===== src/rtl/issue_scoreboard_pkg.sv =====
// Shared constants for the issue scoreboard: default sizes, lane limit and
// the register-index width helper used by the top and the lane checker.
package issue_scoreboard_pkg;

    localparam int LAT_MAX_DEFAULT = 4;
    localparam int LANES_MAX       = 4;
    localparam int NREG_DEFAULT    = 32;

    function automatic int idx_width(input int nreg);
        return (nreg > 1) ? $clog2(nreg) : 1;
    endfunction

    localparam int RW_DEFAULT = idx_width(NREG_DEFAULT);

endpackage


===== src/rtl/issue_scoreboard_lane.sv =====
// Hazard check for one issue lane: busy sources and read-after-write on an
// older lane of the same bundle both block the lane.
module sb_lane_check
    import issue_scoreboard_pkg::*;
#(
    parameter int LANES = 2,
    parameter int NREG  = NREG_DEFAULT,
    parameter int LANE  = 0,
    localparam int RW   = idx_width(NREG)
)(
    input  logic [RW-1:0]       rs_i,
    input  logic [RW-1:0]       rt_i,
    input  logic                rs_use_i,
    input  logic                rt_use_i,
    input  logic [NREG-1:0]     busy_i,
    input  logic [LANES-1:0]    valid_i,
    input  logic [LANES-1:0]    wr_en_i,
    input  logic [LANES*RW-1:0] wr_reg_i,
    output logic                hazard_free_o
);

    logic rs_live;
    logic rt_live;
    logic hazard;

    // Register 0 is never a hazard source, so only nonzero used sources count.
    always_comb begin
        rs_live = rs_use_i && (rs_i != '0);
        rt_live = rt_use_i && (rt_i != '0);
        hazard  = (rs_live && busy_i[rs_i]) || (rt_live && busy_i[rt_i]);
        for (int j = 0; j < LANES_MAX; j++) begin
            if (j < LANE && j < LANES && valid_i[j] && wr_en_i[j]) begin
                if (rs_live && (rs_i == wr_reg_i[j*RW +: RW])) begin
                    hazard = 1'b1;
                end
                if (rt_live && (rt_i == wr_reg_i[j*RW +: RW])) begin
                    hazard = 1'b1;
                end
            end
        end
        hazard_free_o = !hazard;
    end

endmodule


===== src/rtl/issue_scoreboard.sv =====
// In-order issue scoreboard: per-register latency countdowns, in-order lane
// grants with intra-bundle RAW detection, and a saturating stall counter.
module issue_scoreboard
    import issue_scoreboard_pkg::*;
#(
    parameter int LANES   = 2,
    parameter int NREG    = NREG_DEFAULT,
    parameter int LAT_MAX = LAT_MAX_DEFAULT,
    localparam int RW     = idx_width(NREG),
    localparam int LW     = $clog2(LAT_MAX + 1)
)(
    input  logic                clk,
    input  logic                reset,
    input  logic                flush,
    input  logic [LANES-1:0]    iss_valid,
    input  logic [LANES*RW-1:0] iss_rs,
    input  logic [LANES*RW-1:0] iss_rt,
    input  logic [LANES-1:0]    iss_rs_use,
    input  logic [LANES-1:0]    iss_rt_use,
    input  logic [LANES-1:0]    iss_wr_en,
    input  logic [LANES*RW-1:0] iss_wr_reg,
    input  logic [LANES*LW-1:0] iss_lat,
    output logic [LANES-1:0]    iss_grant,
    output logic                stall,
    output logic [NREG-1:0]     busy,
    output logic [31:0]         stall_cnt
);

    logic [LW-1:0]    cnt_q [NREG];
    logic [LW-1:0]    cnt_d [NREG];
    logic [31:0]      stall_cnt_q;
    logic [31:0]      stall_cnt_d;
    logic [LANES-1:0] hazard_free;
    logic [LW-1:0]    lat_cl [LANES];
    logic             chain;

    for (genvar g = 0; g < LANES; g++) begin : g_lane
        sb_lane_check #(
            .LANES (LANES),
            .NREG  (NREG),
            .LANE  (g)
        ) u_chk (
            .rs_i          (iss_rs[g*RW +: RW]),
            .rt_i          (iss_rt[g*RW +: RW]),
            .rs_use_i      (iss_rs_use[g]),
            .rt_use_i      (iss_rt_use[g]),
            .busy_i        (busy),
            .valid_i       (iss_valid),
            .wr_en_i       (iss_wr_en),
            .wr_reg_i      (iss_wr_reg),
            .hazard_free_o (hazard_free[g])
        );
    end

    always_comb begin
        busy = '0;
        for (int r = 1; r < NREG; r++) begin
            busy[r] = (cnt_q[r] != '0);
        end
    end

    // A lane issues only if every older lane issued too.
    always_comb begin
        iss_grant = '0;
        chain     = 1'b1;
        for (int i = 0; i < LANES; i++) begin
            chain        = chain && iss_valid[i] && hazard_free[i];
            iss_grant[i] = chain;
        end
        if (reset || flush) begin
            iss_grant = '0;
        end
        stall = !(reset || flush) && ((iss_valid & ~iss_grant) != '0);
    end

    always_comb begin
        for (int i = 0; i < LANES; i++) begin
            if (int'(iss_lat[i*LW +: LW]) > LAT_MAX) begin
                lat_cl[i] = LW'(LAT_MAX);
            end else begin
                lat_cl[i] = iss_lat[i*LW +: LW];
            end
        end
    end

    // Later lanes overwrite earlier ones so the youngest writer's latency wins.
    always_comb begin
        for (int r = 0; r < NREG; r++) begin
            cnt_d[r] = (cnt_q[r] != '0) ? cnt_q[r] - LW'(1) : '0;
            for (int i = 0; i < LANES; i++) begin
                if (iss_grant[i] && iss_wr_en[i] && (iss_wr_reg[i*RW +: RW] == RW'(r))) begin
                    cnt_d[r] = lat_cl[i];
                end
            end
            if (flush || (r == 0)) begin
                cnt_d[r] = '0;
            end
        end
        stall_cnt_d = (stall && (stall_cnt_q != '1)) ? stall_cnt_q + 32'd1 : stall_cnt_q;
    end

    always_ff @(posedge clk) begin
        if (reset) begin
            for (int r = 0; r < NREG; r++) begin
                cnt_q[r] <= '0;
            end
            stall_cnt_q <= '0;
        end else begin
            for (int r = 0; r < NREG; r++) begin
                cnt_q[r] <= cnt_d[r];
            end
            stall_cnt_q <= stall_cnt_d;
        end
    end

    assign stall_cnt = stall_cnt_q;

endmodule

===== config.mk =====
export PLATFORM = ihp-sg13g2
export DESIGN_NAME = issue_scoreboard
export DESIGN_NICKNAME = d
export VERILOG_FILES = /design/src/rtl/issue_scoreboard_pkg.sv /design/src/rtl/issue_scoreboard_lane.sv /design/src/rtl/issue_scoreboard.sv
export SDC_FILE = /design/constraint.sdc
export NUM_CORES = 1
export LEC_CHECK = 0
export ABC_CLOCK_PERIOD_IN_PS = 3610
export BUFFER_PORTS_ARGS = -buffer_cell sg13g2_buf_1
export CAP_MARGIN = 25
export CORE_MARGIN = 18
export CORE_UTILIZATION = 65
export CTS_CLUSTER_SIZE = 6
export DETAILED_ROUTE_END_ITERATION = 10
export PLACE_DENSITY_LB_ADDON = 0.05
export SYNTH_ARGS = -nofsm -noshare
export SYNTH_HDL_FRONTEND = slang
export SYNTH_HIERARCHICAL = 1
export SYNTH_SLANG_ARGS = --single-unit
export TNS_END_PERCENT = 100

===== constraint.sdc =====
create_clock -name clk -period 3.61 [get_ports clk]
set_input_delay 0.5415 -clock clk [delete_from_list [all_inputs] [get_ports clk]]
set_output_delay 0.5415 -clock clk [all_outputs]
set_load 0.005 [all_outputs]

# Word-level counts from Yosys, hierarchy flattened
# Memories as Yosys holds them, arrays and structs flattened.
# Cells that the tools add are included.
# classes
n_addsub	32
n_reduce_logical	122
n_eq_ne	65
magnitude_cmp	6
bitwise_logic	34
muxes	173
# ops
cell	count
$mux 3	158
$eq 5x5->1 const B	32
$reduce_bool 3->1	31
$sub 3x1->3 const B	31
$eq 5x4->1 const B	16
$logic_and 1x1->1	80
$eq 5x3->1 const B	8
$add 32x1->32 const B	1
$ne 32x32->1 const B	1
$or 1x1->1	32
$lt 5x6->1 const B	4
$bmux 1 s5	4
$eq 5x2->1 const B	4
$reduce_bool 5->1	4
$eq 5x1->1 const B	2
$eq 5x5->1	2
$mux 1	10
$gt 3x3->1 const B	2
$logic_not 1->1	3
$logic_or 1x1->1	3
$and 2x2->2	1
$mux 2	1
$not 2->2	1
$reduce_bool 2->1	1
# word_totals
out_inout_bits	67
register_bits	32
input_bits	47
memories	1
elab_cells	434
ram_bits	96
# memory_table
name	depth	word_bits	rd	rd_clocked_by_memory_dff	write_ports	line_no	text
cnt_q	32	3	31	0	32	issue_scoreboard.sv:29	logic [LW-1:0] cnt_q [NREG];

# Logic depth before layout (Yosys ltp)
# Gate-level depths: netlist of the first run.
# An unclocked memory read counts as a cell.
# depth
depth_word	18
ltp_mapped	14
depth_no_buf	13

# Modules after synthesis
# The synthesis of the first run kept the hierarchy.
# by_module_without_submodules
module	seq_area_each_um2	area_each_um2	cells_per_inst	n_inst
issue_scoreboard	6123.6	15199.2	1022	1
sb_lane_check at g_lane[1].u_chk	0.0	1268.3	61	1
sb_lane_check at g_lane[0].u_chk	0.0	1083.2	43	1

# Worst setup path before layout of the first run
# Ideal clock, no wire load.
# synth_path
path_kind	in2reg
startpoint	input iss_rs[5]
endpoint	memory cnt_q[0][16] in the netlist's numbering
slack_ns	1.242
setup_ns	0.127
required_ns	3.483
path_buffers	3
path_stages	12
t_arrival_ns	2.241
path_cell_list	buf_16 > mux4_1 > mux4_1 > or2_1 > a221oi_1 > nand2_1 > nor4_2 > buf_8 > nand3_1 > buf_2 > or2_1 > o21ai_1
# synth_lines
element	line_no	text
start, declared	issue_scoreboard.sv:16	input logic [LANES*RW-1:0] iss_rs,
end, declared	issue_scoreboard.sv:29	

# Final worst setup path of the first run
# layout_path
startpoint	input iss_rs[5]
endpoint	output stall
# layout_via
elab_chain_cells	14
elab_cells_between_ends	18
classes_between	1 x eq/ne; 6 x mux; 2 x bitwise; 9 x reduce/logical
# layout_rtl
element	line_no	text
$bmux 1 s5 or $reduce_bool 5->1 (tied branches)	issue_scoreboard_lane.sv:30, issue_scoreboard_lane.sv:28	
$mux 1 (not written as such) or $logic_and 1x1->1 (tied branches)	issue_scoreboard_lane.sv:30, issue_scoreboard_lane.sv:28	
$logic_and 1x1->1	issue_scoreboard_lane.sv:30	hazard = (rs_live && busy_i[rs_i]) || (rt_live && busy_i[rt_i]);
$logic_or 1x1->1	issue_scoreboard_lane.sv:30	
$mux 1	issue_scoreboard_lane.sv:33	if (rs_live && (rs_i == wr_reg_i[j*RW +: RW])) begin
$mux 1	issue_scoreboard_lane.sv:36	if (rt_live && (rt_i == wr_reg_i[j*RW +: RW])) begin
$mux 1 (*)	issue_scoreboard_lane.sv:32	if (j < LANE && j < LANES && valid_i[j] && wr_en_i[j]) begin
$logic_not 1->1 (*)	issue_scoreboard_lane.sv:41	hazard_free_o = !hazard;
via hazard_free[1]	issue_scoreboard.sv:33	logic [LANES-1:0] hazard_free;
$logic_and 1x1->1 (*)	issue_scoreboard.sv:67	chain = chain && iss_valid[i] && hazard_free[i];
$mux 2 (*)	issue_scoreboard.sv:70	if (reset || flush) begin
$not 2->2 (*)	issue_scoreboard.sv:73	stall = !(reset || flush) && ((iss_valid & ~iss_grant) != '0);
$and 2x2->2 (*)	issue_scoreboard.sv:73	
$reduce_bool 2->1 (*)	issue_scoreboard.sv:73	
$logic_and 1x1->1 (*)	issue_scoreboard.sv:73	
end, declared	issue_scoreboard.sv:24	output logic stall,
# The timed path passes the listed nets; every way through them passes the cells marked *. The select of a mux whose other input is x is not followed.

==> results of run 1 <==
==> cell type report <==
type	count	share of cell area, %
inverters	23	0.618
clock inverters	3	0.0806
multi-input cells	877	50.4
repair buffers	184	6.60
tie cells	130	4.66
clock buffers	49	7.42
flip-flops and latches	125	30.2
==> logic make-up after synthesis <==
group                     after synthesis  share of synthesized area (%)
xor gates and xnor gates               10                          0.827
AOI/OAI and AO/OA                     263                           14.0
and+or+nand+nor                       463                           24.7
other                                   2                         0.0827
DFF                                   125                           34.9
muxes                                 141                           18.7
buffers and inverters                 122                           6.86
==> Yosys cell counts <==
master and n:
buf_4 6, xnor2_1 5, inv_1 23, nor3_1 30
a21oi_1 105, and4_1 8, mux2_1 105, nor4_1 12
nand4_1 29, a21oi_2 1, tiehi 1, nand2_2 17
buf_2 16, nand2b_1 70, nor3_2 1, nor4_2 10
and3_1 4, a221oi_1 9, or3_1 5, buf_8 6
or2_2 1, buf_1 66, nor2b_1 30, nand3_1 40
nor2_1 79, a21o_1 4, or2_1 19, dfrbpq_1 125
buf_16 5, tielo 1, or4_1 6, mux4_1 36
nand2_1 52, and2_1 45, xor2_1 5, o21ai_1 144
nand3b_1 5
==> routing by layer <==
metal	vias to the layer above	track usage, %	share of wire, %
Metal1	4556	-	-
Metal2	4117	32.3	50
Metal3	322	21.0	45
Metal4	0	0.243	4.9
Metal5	-	0	0
==> path summary, 6_finish.rpt <==
check,start,to,slack (ns),cells after the start
setup reg to reg,cnt_q[0][63],cnt_q[0][8],0.74,14
setup / recovery,iss_rs[5],stall,0.46,12
hold reg to reg,stall_cnt[29],stall_cnt[29],0.34,2
hold / removal,stall_cnt[29],stall_cnt[29],0.34,2
==> worst max-delay path: cells and delay by family <==
| family | cells | cell delay [ns] |
|---|---|---|
| AND/OR/NAND/NOR | 2 | 0.28 |
| AO/OA/AOI/OAI | 4 | 0.70 |
| buffers and inverters | 4 | 0.70 |
| multiplexers | 2 | 0.40 |
==> power groups by stage <==
| stage | registers (mW) | logic, mW | clock network (mW) |
|---|---|---|---|
| after global routing | 1.88 | 0.242 | 1.93 |
| after detailed placement | 1.89 | 0.216 | 0 |
| after floorplan | 1.89 | 0.171 | 0 |
| after CTS | 1.88 | 0.217 | 1.86 |
| final | 1.88 | 0.223 | 1.86 |
| after global placement | 1.89 | 0.213 | 0 |
==> sequential cells by signal, indices dropped and copies added (netlist names) <==
register,cells
stall_cnt,32
cnt_q,93
==> results.sh, run 1 <==
export IMPL_syn_area_um2=17600
export IMPL_yosysUniqueCellTypes=37
export IMPL_seq_area_um2=6120
export IMPL_cts_setup_buffers=0
export IMPL_tap_cells=0
export IMPL_htreeDepth=5
export IMPL_violations="max-fanout violations"
export IMPL_cts_tree="built"
export IMPL_dp_cells=1339
export IMPL_power_density_nw_per_um2=196
export IMPL_cts_made_buffers=49
export IMPL_cp_start_kind="input port"
export IMPL_irDropWorstVdd_mv=4.06
export IMPL_synthTopCellsByArea="dfrbpq_1, mux2_1, mux4_1"
export IMPL_pin_count=114
export IMPL_endpoint_kind="output pin"
export IMPL_switchingPower_mw=0.683
export IMPL_first_pass_iters=5
export IMPL_portBuffers=112
export IMPL_die_area_um2=40100
export IMPL_p_int_mw=3.28
export IMPL_initial_core_util_pct=66.0
export IMPL_final_area_um2=20300
export IMPL_antenna_found_initial=0
export IMPL_worstPathArrival_ns=2.61
export IMPL_hold_ws_ns=0.336
export IMPL_via_per_inst=6.47
export IMPL_path_cells="buf_1 -> buf_1 -> mux4_1 -> mux2_1 -> a21oi_1 -> a21oi_1 -> a221oi_1 -> nand2_1 -> a21o_1 -> nand2_2 -> inv_1 -> buf_1"
export IMPL_worstMarginPinSlew_ns=0.536
export IMPL_p_sw_share_pct=17.2
export IMPL_p_leak_nw=506
export IMPL_metal3_length_um=17800
export IMPL_yosys_warnings=5
export IMPL_drtIter0Drc=528
export IMPL_ctsHoldBuffers=0
export IMPL_status="finished with violations"
export IMPL_ys_ff_latch=125
export IMPL_crit_slowest_cell="mux4_1"
export IMPL_core_area_um2=26600
export IMPL_postSynthCellCount=1126
export IMPL_crit_top_cell="buf_1"
export IMPL_grt_max_degree=17
export IMPL_nFillCells=1216
export IMPL_finalClockSkew_ns=0.00550
export IMPL_crit_type="input port to output pin"
export IMPL_vias=8995
export IMPL_fmax_ghz=0.317
export IMPL_ys_seq_area_share_pct=34.9
export IMPL_drc=0
export IMPL_first_global_vias=8841
export IMPL_yosys_area_top_type="dfrbpq_1"
export IMPL_wl_metal2_um=19800
export IMPL_grt_pass1_wl_um=60500
export IMPL_syn_avg_cell_area_um2=15.6
export IMPL_fanout_violations=1
export IMPL_p_comb_share_pct=5.6
export IMPL_n_antenna_cell=0
export IMPL_place_area_um2=18700
export IMPL_relSlewSlack_pct=78.6
export IMPL_clkTransAtPathRegs_ns=0.02
export IMPL_synth_top_cell_area_share_pct=34.9
export IMPL_place_ws_ns=0.447
export IMPL_die_width_um=200
export IMPL_rows=43
export IMPL_clk_latency_ns=0.37
export IMPL_drt_antenna_violating_nets=0
export IMPL_finalHoldViolCount=0
export IMPL_rsz0062_at_grt="false"
export IMPL_utilization_pct=76.1
export IMPL_period_share_pct=87.3
export IMPL_crit_required_ns=3.07
export IMPL_power_mw=3.96
export IMPL_grt_usage_pct=13.1
export IMPL_cts_root_buffer="buf_8"
export IMPL_fin_cells=1391
export IMPL_crit_path_max_incr_delay_ns=0.27
export IMPL_period_needed_ns=3.15
export IMPL_post_cts_resized=0
export IMPL_post_drt_wl_per_cell_um=28.4
export IMPL_place_hpwl_um=30100
export IMPL_setup_viol=0
export IMPL_hp_class="register to register"
export IMPL_p_seq_share_pct=47.5
export IMPL_area_delta_synth_final_pct=15.4
export IMPL_multiInputGateArea_um2=10200
export IMPL_cts_buffer_depth=3
export IMPL_post_route_worst_setup_slack_ns=0.460
export IMPL_layout_common_cells="buf_1, o21ai_1, dfrbpq_1, tiehi"
export IMPL_overflow=0
export IMPL_routabilityCongestion=0.519
export IMPL_setup_tns_ns=0
export IMPL_cts_num_sinks=125
export IMPL_crit_path_max_fanout=8
export IMPL_drive_above_1_share_pct=5.75
export IMPL_dr_wl_metal4_um=1940
export IMPL_power_share_clock_pct=46.9
export IMPL_maxCapViolCount=0
export IMPL_die_h_um=200
export IMPL_final_common_cell="buf_1"
export IMPL_final_nets=1437
export IMPL_routed_wl_um=39500
export IMPL_slew_viol_final=0
(Power assumes the default switching activity.)
==> run 2, diff against run 1 <==
ABC_AREA = 1   (was default)
==> run 2 against run 1 <==
The flow still finishes with violations (max-fanout violations). First-iteration DRC count grew 13%. Sequential share of layout area fell by 0.33 points. Maximum frequency down 5.0%. Combinational power up 2%. Hold slack got worse by 0.044 ns. Non-clock buffer count down 1. Core utilization up 0.61 points. Clock power is essentially flat. Final cell count is 27% higher. Critical path type is now register to output pin. Highest routed layer is now Metal5.
==> results.sh, run 2 <==
export IMPL_status="finished with violations"
export IMPL_violations="max-fanout violations"
export IMPL_drt_antenna_violating_nets=0
export IMPL_p_leak_nw=478
export IMPL_nFillCells=1306
export IMPL_yosysMostFrequentCell="nand2_1"
export IMPL_finalHoldViolCount=0
export IMPL_post_drt_wl_per_cell_um=24.3
export IMPL_period_share_pct=91.9
export IMPL_tap_cells=0
export IMPL_cp_num_buf_inv=5
export IMPL_largest_reg_flops=93
export IMPL_endpoint_kind="output pin"
export IMPL_drtIter0Drc=599
export IMPL_crit_path_max_incr_delay_ns=0.37
export IMPL_yosysUniqueCellTypes=34
export IMPL_synth_compound_area_share_pct=19.4
export IMPL_postSynthCellCount=1474
export IMPL_first_global_vias=10000
export IMPL_fanout_violations=1
export IMPL_initial_core_util_pct=65.9
export IMPL_clk_latency_ns=0.37
export IMPL_place_hpwl_um=33900
export IMPL_setup_viol=0
export IMPL_first_pass_iters=5
export IMPL_grt_pass1_wl_um=66400
export IMPL_syn_area_um2=17600
export IMPL_ys_seq_area_share_pct=34.8
export IMPL_area_delta_synth_final_pct=16.4
export IMPL_cts_tree="built"
export IMPL_regMostFlops="cnt_q"
export IMPL_ctsHoldBuffers=0
export IMPL_yosys_area_share_xor_xnor_pct=1.49
export IMPL_pin_count=114
export IMPL_overflow=0
export IMPL_final_nets=1816
export IMPL_grt_usage_pct=14.3
export IMPL_via_per_inst=5.98
export IMPL_crit_path_max_fanout=8
export IMPL_crit_family="simple AND/OR/NAND/NOR gates"
export IMPL_synth_common_cells="nand2_1, inv_1, a21oi_1"
export IMPL_period_needed_ns=3.32
export IMPL_power_mw=3.97
export IMPL_cts_setup_buffers=0
export IMPL_power_density_nw_per_um2=194
export IMPL_core_area_um2=26700
export IMPL_multiInputGateArea_um2=9470
export IMPL_drc=0
export IMPL_relSlewSlack_pct=80.0
export IMPL_crit_required_ns=3.07
export IMPL_irDropWorstVdd_mv=4.30
export IMPL_rows=43
export IMPL_fmax_ghz=0.301
export IMPL_htreeDepth=5
export IMPL_seq_area_um2=6120
export IMPL_synth_comb_area_leader="simple AND/OR/NAND/NOR gates"
export IMPL_die_width_um=201
export IMPL_setup_tns_ns=0
export IMPL_worstPathArrival_ns=2.78
export IMPL_synth_flop_cell="dfrbpq_1"
export IMPL_worstMarginPinSlew_ns=0.502
export IMPL_drive_above_1_share_pct=4.52
export IMPL_finalClockSkew_ns=0.00730
export IMPL_clkTransAtPathRegs_ns=0.03
export IMPL_cp_start_kind="register"
export IMPL_cts_root_buffer="buf_8"
export IMPL_post_cts_resized=0
export IMPL_slew_viol_final=0
export IMPL_crit_type="register to output pin"
export IMPL_hp_class="register to register"
export IMPL_die_h_um=201
export IMPL_routabilityCongestion=0.511
export IMPL_yosys_warnings=5
export IMPL_crit_top_cell="nand3_1"
export IMPL_cts_num_sinks=125
export IMPL_ys_ff_latch=125
export IMPL_synth_simple_gate_area_share_pct=32.3
export IMPL_utilization_pct=76.8
export IMPL_final_area_um2=20500
export IMPL_yosys_area_top_type="dfrbpq_1"
export IMPL_vias=10600
export IMPL_cts_made_buffers=49
export IMPL_rsz0062_at_grt="false"
export IMPL_crit_slowest_cell="nor3_1"
export IMPL_grt_max_degree=17
export IMPL_syn_avg_cell_area_um2=11.9
export IMPL_antenna_found_initial=0
export IMPL_n_antenna_cell=0
export IMPL_layout_common_cells="nand2_1, inv_1, buf_1, a21oi_1, o21ai_1"
export IMPL_final_common_cell="nand2_1"
export IMPL_portBuffers=112
export IMPL_place_area_um2=19000
export IMPL_maxCapViolCount=0
export IMPL_muxShareOfSynthArea_pct=0.619
export IMPL_die_area_um2=40200
export IMPL_routed_wl_um=43000
export IMPL_synth_top_cell_area_share_pct=34.8
export IMPL_path_cells="nor3_1 -> inv_1 -> inv_1 -> nand2_1 -> nand3_1 -> nand3_1 -> nand3_1 -> nand2_1 -> nor2b_1 -> nor2_1 -> nand3_1 -> inv_1 -> and3_1 -> nand3b_1 -> nand2_1 -> buf_1 -> buf_1"
export IMPL_synthTopCellsByArea="dfrbpq_1, nand2_1, a21oi_1"
export IMPL_cts_buffer_depth=3
[run 2: changes by cell type after synthesis, moves of 60 or more]
cell / delta
mux2_1: -99
a21oi_1: +60
nand3_1: +93
nand2_1: +236
inv_1: +167
nor2_1: +76
[run 2: layer usage]
metal / vias to the layer above / wire length, µm / track usage [%]
Metal5: - / 2 / 0
Metal4: 2 / 3500 / 1.14
Metal3: 507 / 17800 / 21.4
Metal2: 4679 / 21600 / 36.3
Metal1: 5401 / - / -
[run 2: cell type report]
cell class,count,share of cell area (%)
clock inverters,3,0.0797
inverters,198,5.37
flip-flops and latches,125,29.9
tie cells,129,4.57
clock buffers,49,7.34
repair buffers,183,6.48
multi-input cells,1083,46.3
[run 2: path summary, 6_finish.rpt]
path                              startpoint             to  slack, ns  cells after the start
worst max-delay path            cnt_q[0][36]          stall       0.29                     17
worst min-delay path            stall_cnt[6]   stall_cnt[6]       0.29                      2
worst max register to register  stall_cnt[2]  stall_cnt[13]       0.53                     16
worst min register to register  stall_cnt[6]   stall_cnt[6]       0.29                      2
[run 2: where the power goes]
part / switching, mW / internal [mW] / total, mW
sequential: 0.00457 / 1.89 / 1.89
clock: 0.538 / 1.31 / 1.85
combinational: 0.162 / 0.0655 / 0.227
total: 0.704 / 3.26 / 3.97
[run 2: worst reg2reg max path: cells and delay by family (launching register included)]
kind | cells | stage delay (ns)
compound gates | 1 | 0.08
simple gates | 12 | 2.20
buf+inv | 3 | 0.46
flops | 1 | 0.20
[run 2: cells by family (layout without fill, tap and decap cells)]
family          after synthesis  after routing
buf+inv                     264            433
xor+xnor                     18             18
compound gates              363            363
flops                       125            125
simple gates                696            696
mux                           6              6
other cells                   2            129
[run 2: metrics by stage]
step                worst slack [ns]  cells  hold slack [ns]
finish                         0.292   1770            0.292
global route                  0.0247   1770            0.320
global placement               0.659   1718            0.289
CTS                            0.324   1770            0.291
detailed placement             0.582   1718            0.285
floorplan                       1.26   1601            0.279
==> run 3, diff against run 2 <==
MAX_ROUTING_LAYER = Metal4   (was default)
==> run 3 against run 2 <==
The flow still finishes with violations (max-fanout violations). Critical path type unchanged. Sequential power about the same. Largest power group unchanged. First-iteration DRC count is 1.5% higher. Global-route usage is 5.5 points higher. Core utilization stayed put. Design area is the same. Die area did not move. Sequential cell count unchanged. Routed wire length fell by 0.11%. Combinational power is essentially flat.
==> results.sh, run 3 (synthesis results as in run 2) <==
export IMPL_status="finished with violations"
export IMPL_violations="max-fanout violations"
export IMPL_crit_path_max_incr_delay_ns=0.38
export IMPL_final_area_um2=20500
export IMPL_fmax_ghz=0.300
export IMPL_ctsHoldBuffers=0
export IMPL_crit_top_cell="nand3_1"
export IMPL_utilization_pct=76.8
export IMPL_place_area_um2=19000
export IMPL_multiInputGateArea_um2=9470
export IMPL_final_nets=1816
export IMPL_pin_count=114
export IMPL_clk_latency_ns=0.37
export IMPL_vias=10700
export IMPL_slew_viol_final=0
export IMPL_fanout_violations=1
export IMPL_setup_tns_ns=0
export IMPL_drtIter0Drc=608
export IMPL_cts_num_sinks=125
export IMPL_antenna_found_initial=0
export IMPL_irDropWorstVdd_mv=4.31
export IMPL_cp_start_kind="register"
export IMPL_overflow=0
export IMPL_area_delta_synth_final_pct=16.4
export IMPL_reg2reg_depth=16
export IMPL_crit_slowest_cell="nor3_1"
export IMPL_crit_path_max_fanout=8
export IMPL_grt_pass1_wl_um=66600
export IMPL_place_ws_ns=0.582
export IMPL_crit_path_end="stall"
export IMPL_post_cts_resized=0
export IMPL_period_share_pct=92.3
export IMPL_period_needed_ns=3.33
export IMPL_finalClockSkew_ns=0.00953
export IMPL_seq_area_um2=6120
export IMPL_r2r_slack_ns=0.54
export IMPL_first_pass_iters=4
export IMPL_rsz0062_at_grt="false"
export IMPL_clkTransAtPathRegs_ns=0.03
export IMPL_post_route_worst_setup_slack_ns=0.277
export IMPL_regMostFlops="cnt_q"
export IMPL_fin_cells=1770
export IMPL_worstPathArrival_ns=2.79
export IMPL_place_hpwl_um=33900
export IMPL_die_h_um=201
export IMPL_final_common_cell="nand2_1"
export IMPL_setup_viol=0
export IMPL_hold_ws_ns=0.295
export IMPL_cts_buffer_depth=3
export IMPL_drive_above_1_share_pct=4.52
export IMPL_dp_cells=1718
export IMPL_nFillCells=1306
export IMPL_hp_start="stall_cnt[6]"
export IMPL_power_density_nw_per_um2=194
export IMPL_first_global_vias=10100
export IMPL_post_drt_wl_per_cell_um=24.2
export IMPL_drc=0
export IMPL_rr_startpoint="stall_cnt[2]"
export IMPL_startpoint="cnt_q[0][36]"
export IMPL_portBuffers=112
export IMPL_cts_setup_buffers=0
export IMPL_grt_max_degree=17
export IMPL_p_leak_nw=478
export IMPL_finalHoldViolCount=0
export IMPL_relSlewSlack_pct=81.2
export IMPL_initial_core_util_pct=65.9
export IMPL_routed_wl_um=42900
export IMPL_endpoint_kind="output pin"
export IMPL_layout_common_cells="nand2_1, inv_1, buf_1, a21oi_1, o21ai_1"
export IMPL_r2r_end="stall_cnt[1]"
export IMPL_cts_tree="built"
export IMPL_grt_usage_pct=19.8
export IMPL_die_area_um2=40200
export IMPL_via_per_inst=6.02
export IMPL_crit_required_ns=3.07
export IMPL_die_width_um=201
export IMPL_largest_reg_flops=93
export IMPL_rows=43
export IMPL_crit_type="register to output pin"
export IMPL_tap_cells=0
export IMPL_hp_class="register to register"
export IMPL_path_cells="nor3_1 -> inv_1 -> inv_1 -> nand2_1 -> nand3_1 -> nand3_1 -> nand3_1 -> nand2_1 -> nor2b_1 -> nor2_1 -> nand3_1 -> inv_1 -> and3_1 -> nand3b_1 -> nand2_1 -> buf_1 -> buf_1"
export IMPL_power_mw=3.97
export IMPL_worstMarginPinSlew_ns=0.471
export IMPL_core_area_um2=26700
export IMPL_drt_antenna_violating_nets=0
export IMPL_cts_root_buffer="buf_8"
export IMPL_routabilityCongestion=0.644
export IMPL_cts_made_buffers=49
export IMPL_n_antenna_cell=0
export IMPL_htreeDepth=5
export IMPL_maxCapViolCount=0
-- run 3: cell counts in the layout (fill, tap and decap cells not counted) --
Identical to the previous run, type by type.
-- run 3: final cells by class --
type / instances / share of cell area (%)
tie: 129 / 4.57
clock buffer: 49 / 7.34
sequential: 125 / 29.9
clock inverter: 3 / 0.0797
inverter: 198 / 5.37
timing repair buffer: 183 / 6.48
multi-input combinational: 1083 / 46.3
-- run 3: how the worst min path moves through the flow --
stage / to / cells after the start
floorplan: stall_cnt[6] / 2
global placement: stall_cnt[6] / 2
detailed placement: stall_cnt[6] / 2
CTS: stall_cnt[6] / 2
global route: stall_cnt[6] / 2
finish: stall_cnt[6] / 2
-- run 3: critical path, delay by kind of cell, from the launching register on --
kind / cells / cell delay (ns)
buffers and inverters: 5 / 0.69
DFF: 1 / 0.20
and+or+nand+nor: 12 / 1.53
-- run 3: report_power, final --
part | switching, mW | internal, mW | total (mW)
Combinational | 0.162 | 0.0655 | 0.227
Clock | 0.542 | 1.31 | 1.86
Sequential | 0.00452 | 1.89 | 1.89
Total | 0.709 | 3.26 | 3.97
-- run 3: metal layers --
metal	global-route usage, %	up-vias	routed length [µm]
Metal5	-	-	0
Metal4	1.32	0	3400
Metal3	21.2	522	17800
Metal2	36.3	4735	21700
Metal1	-	5394	-
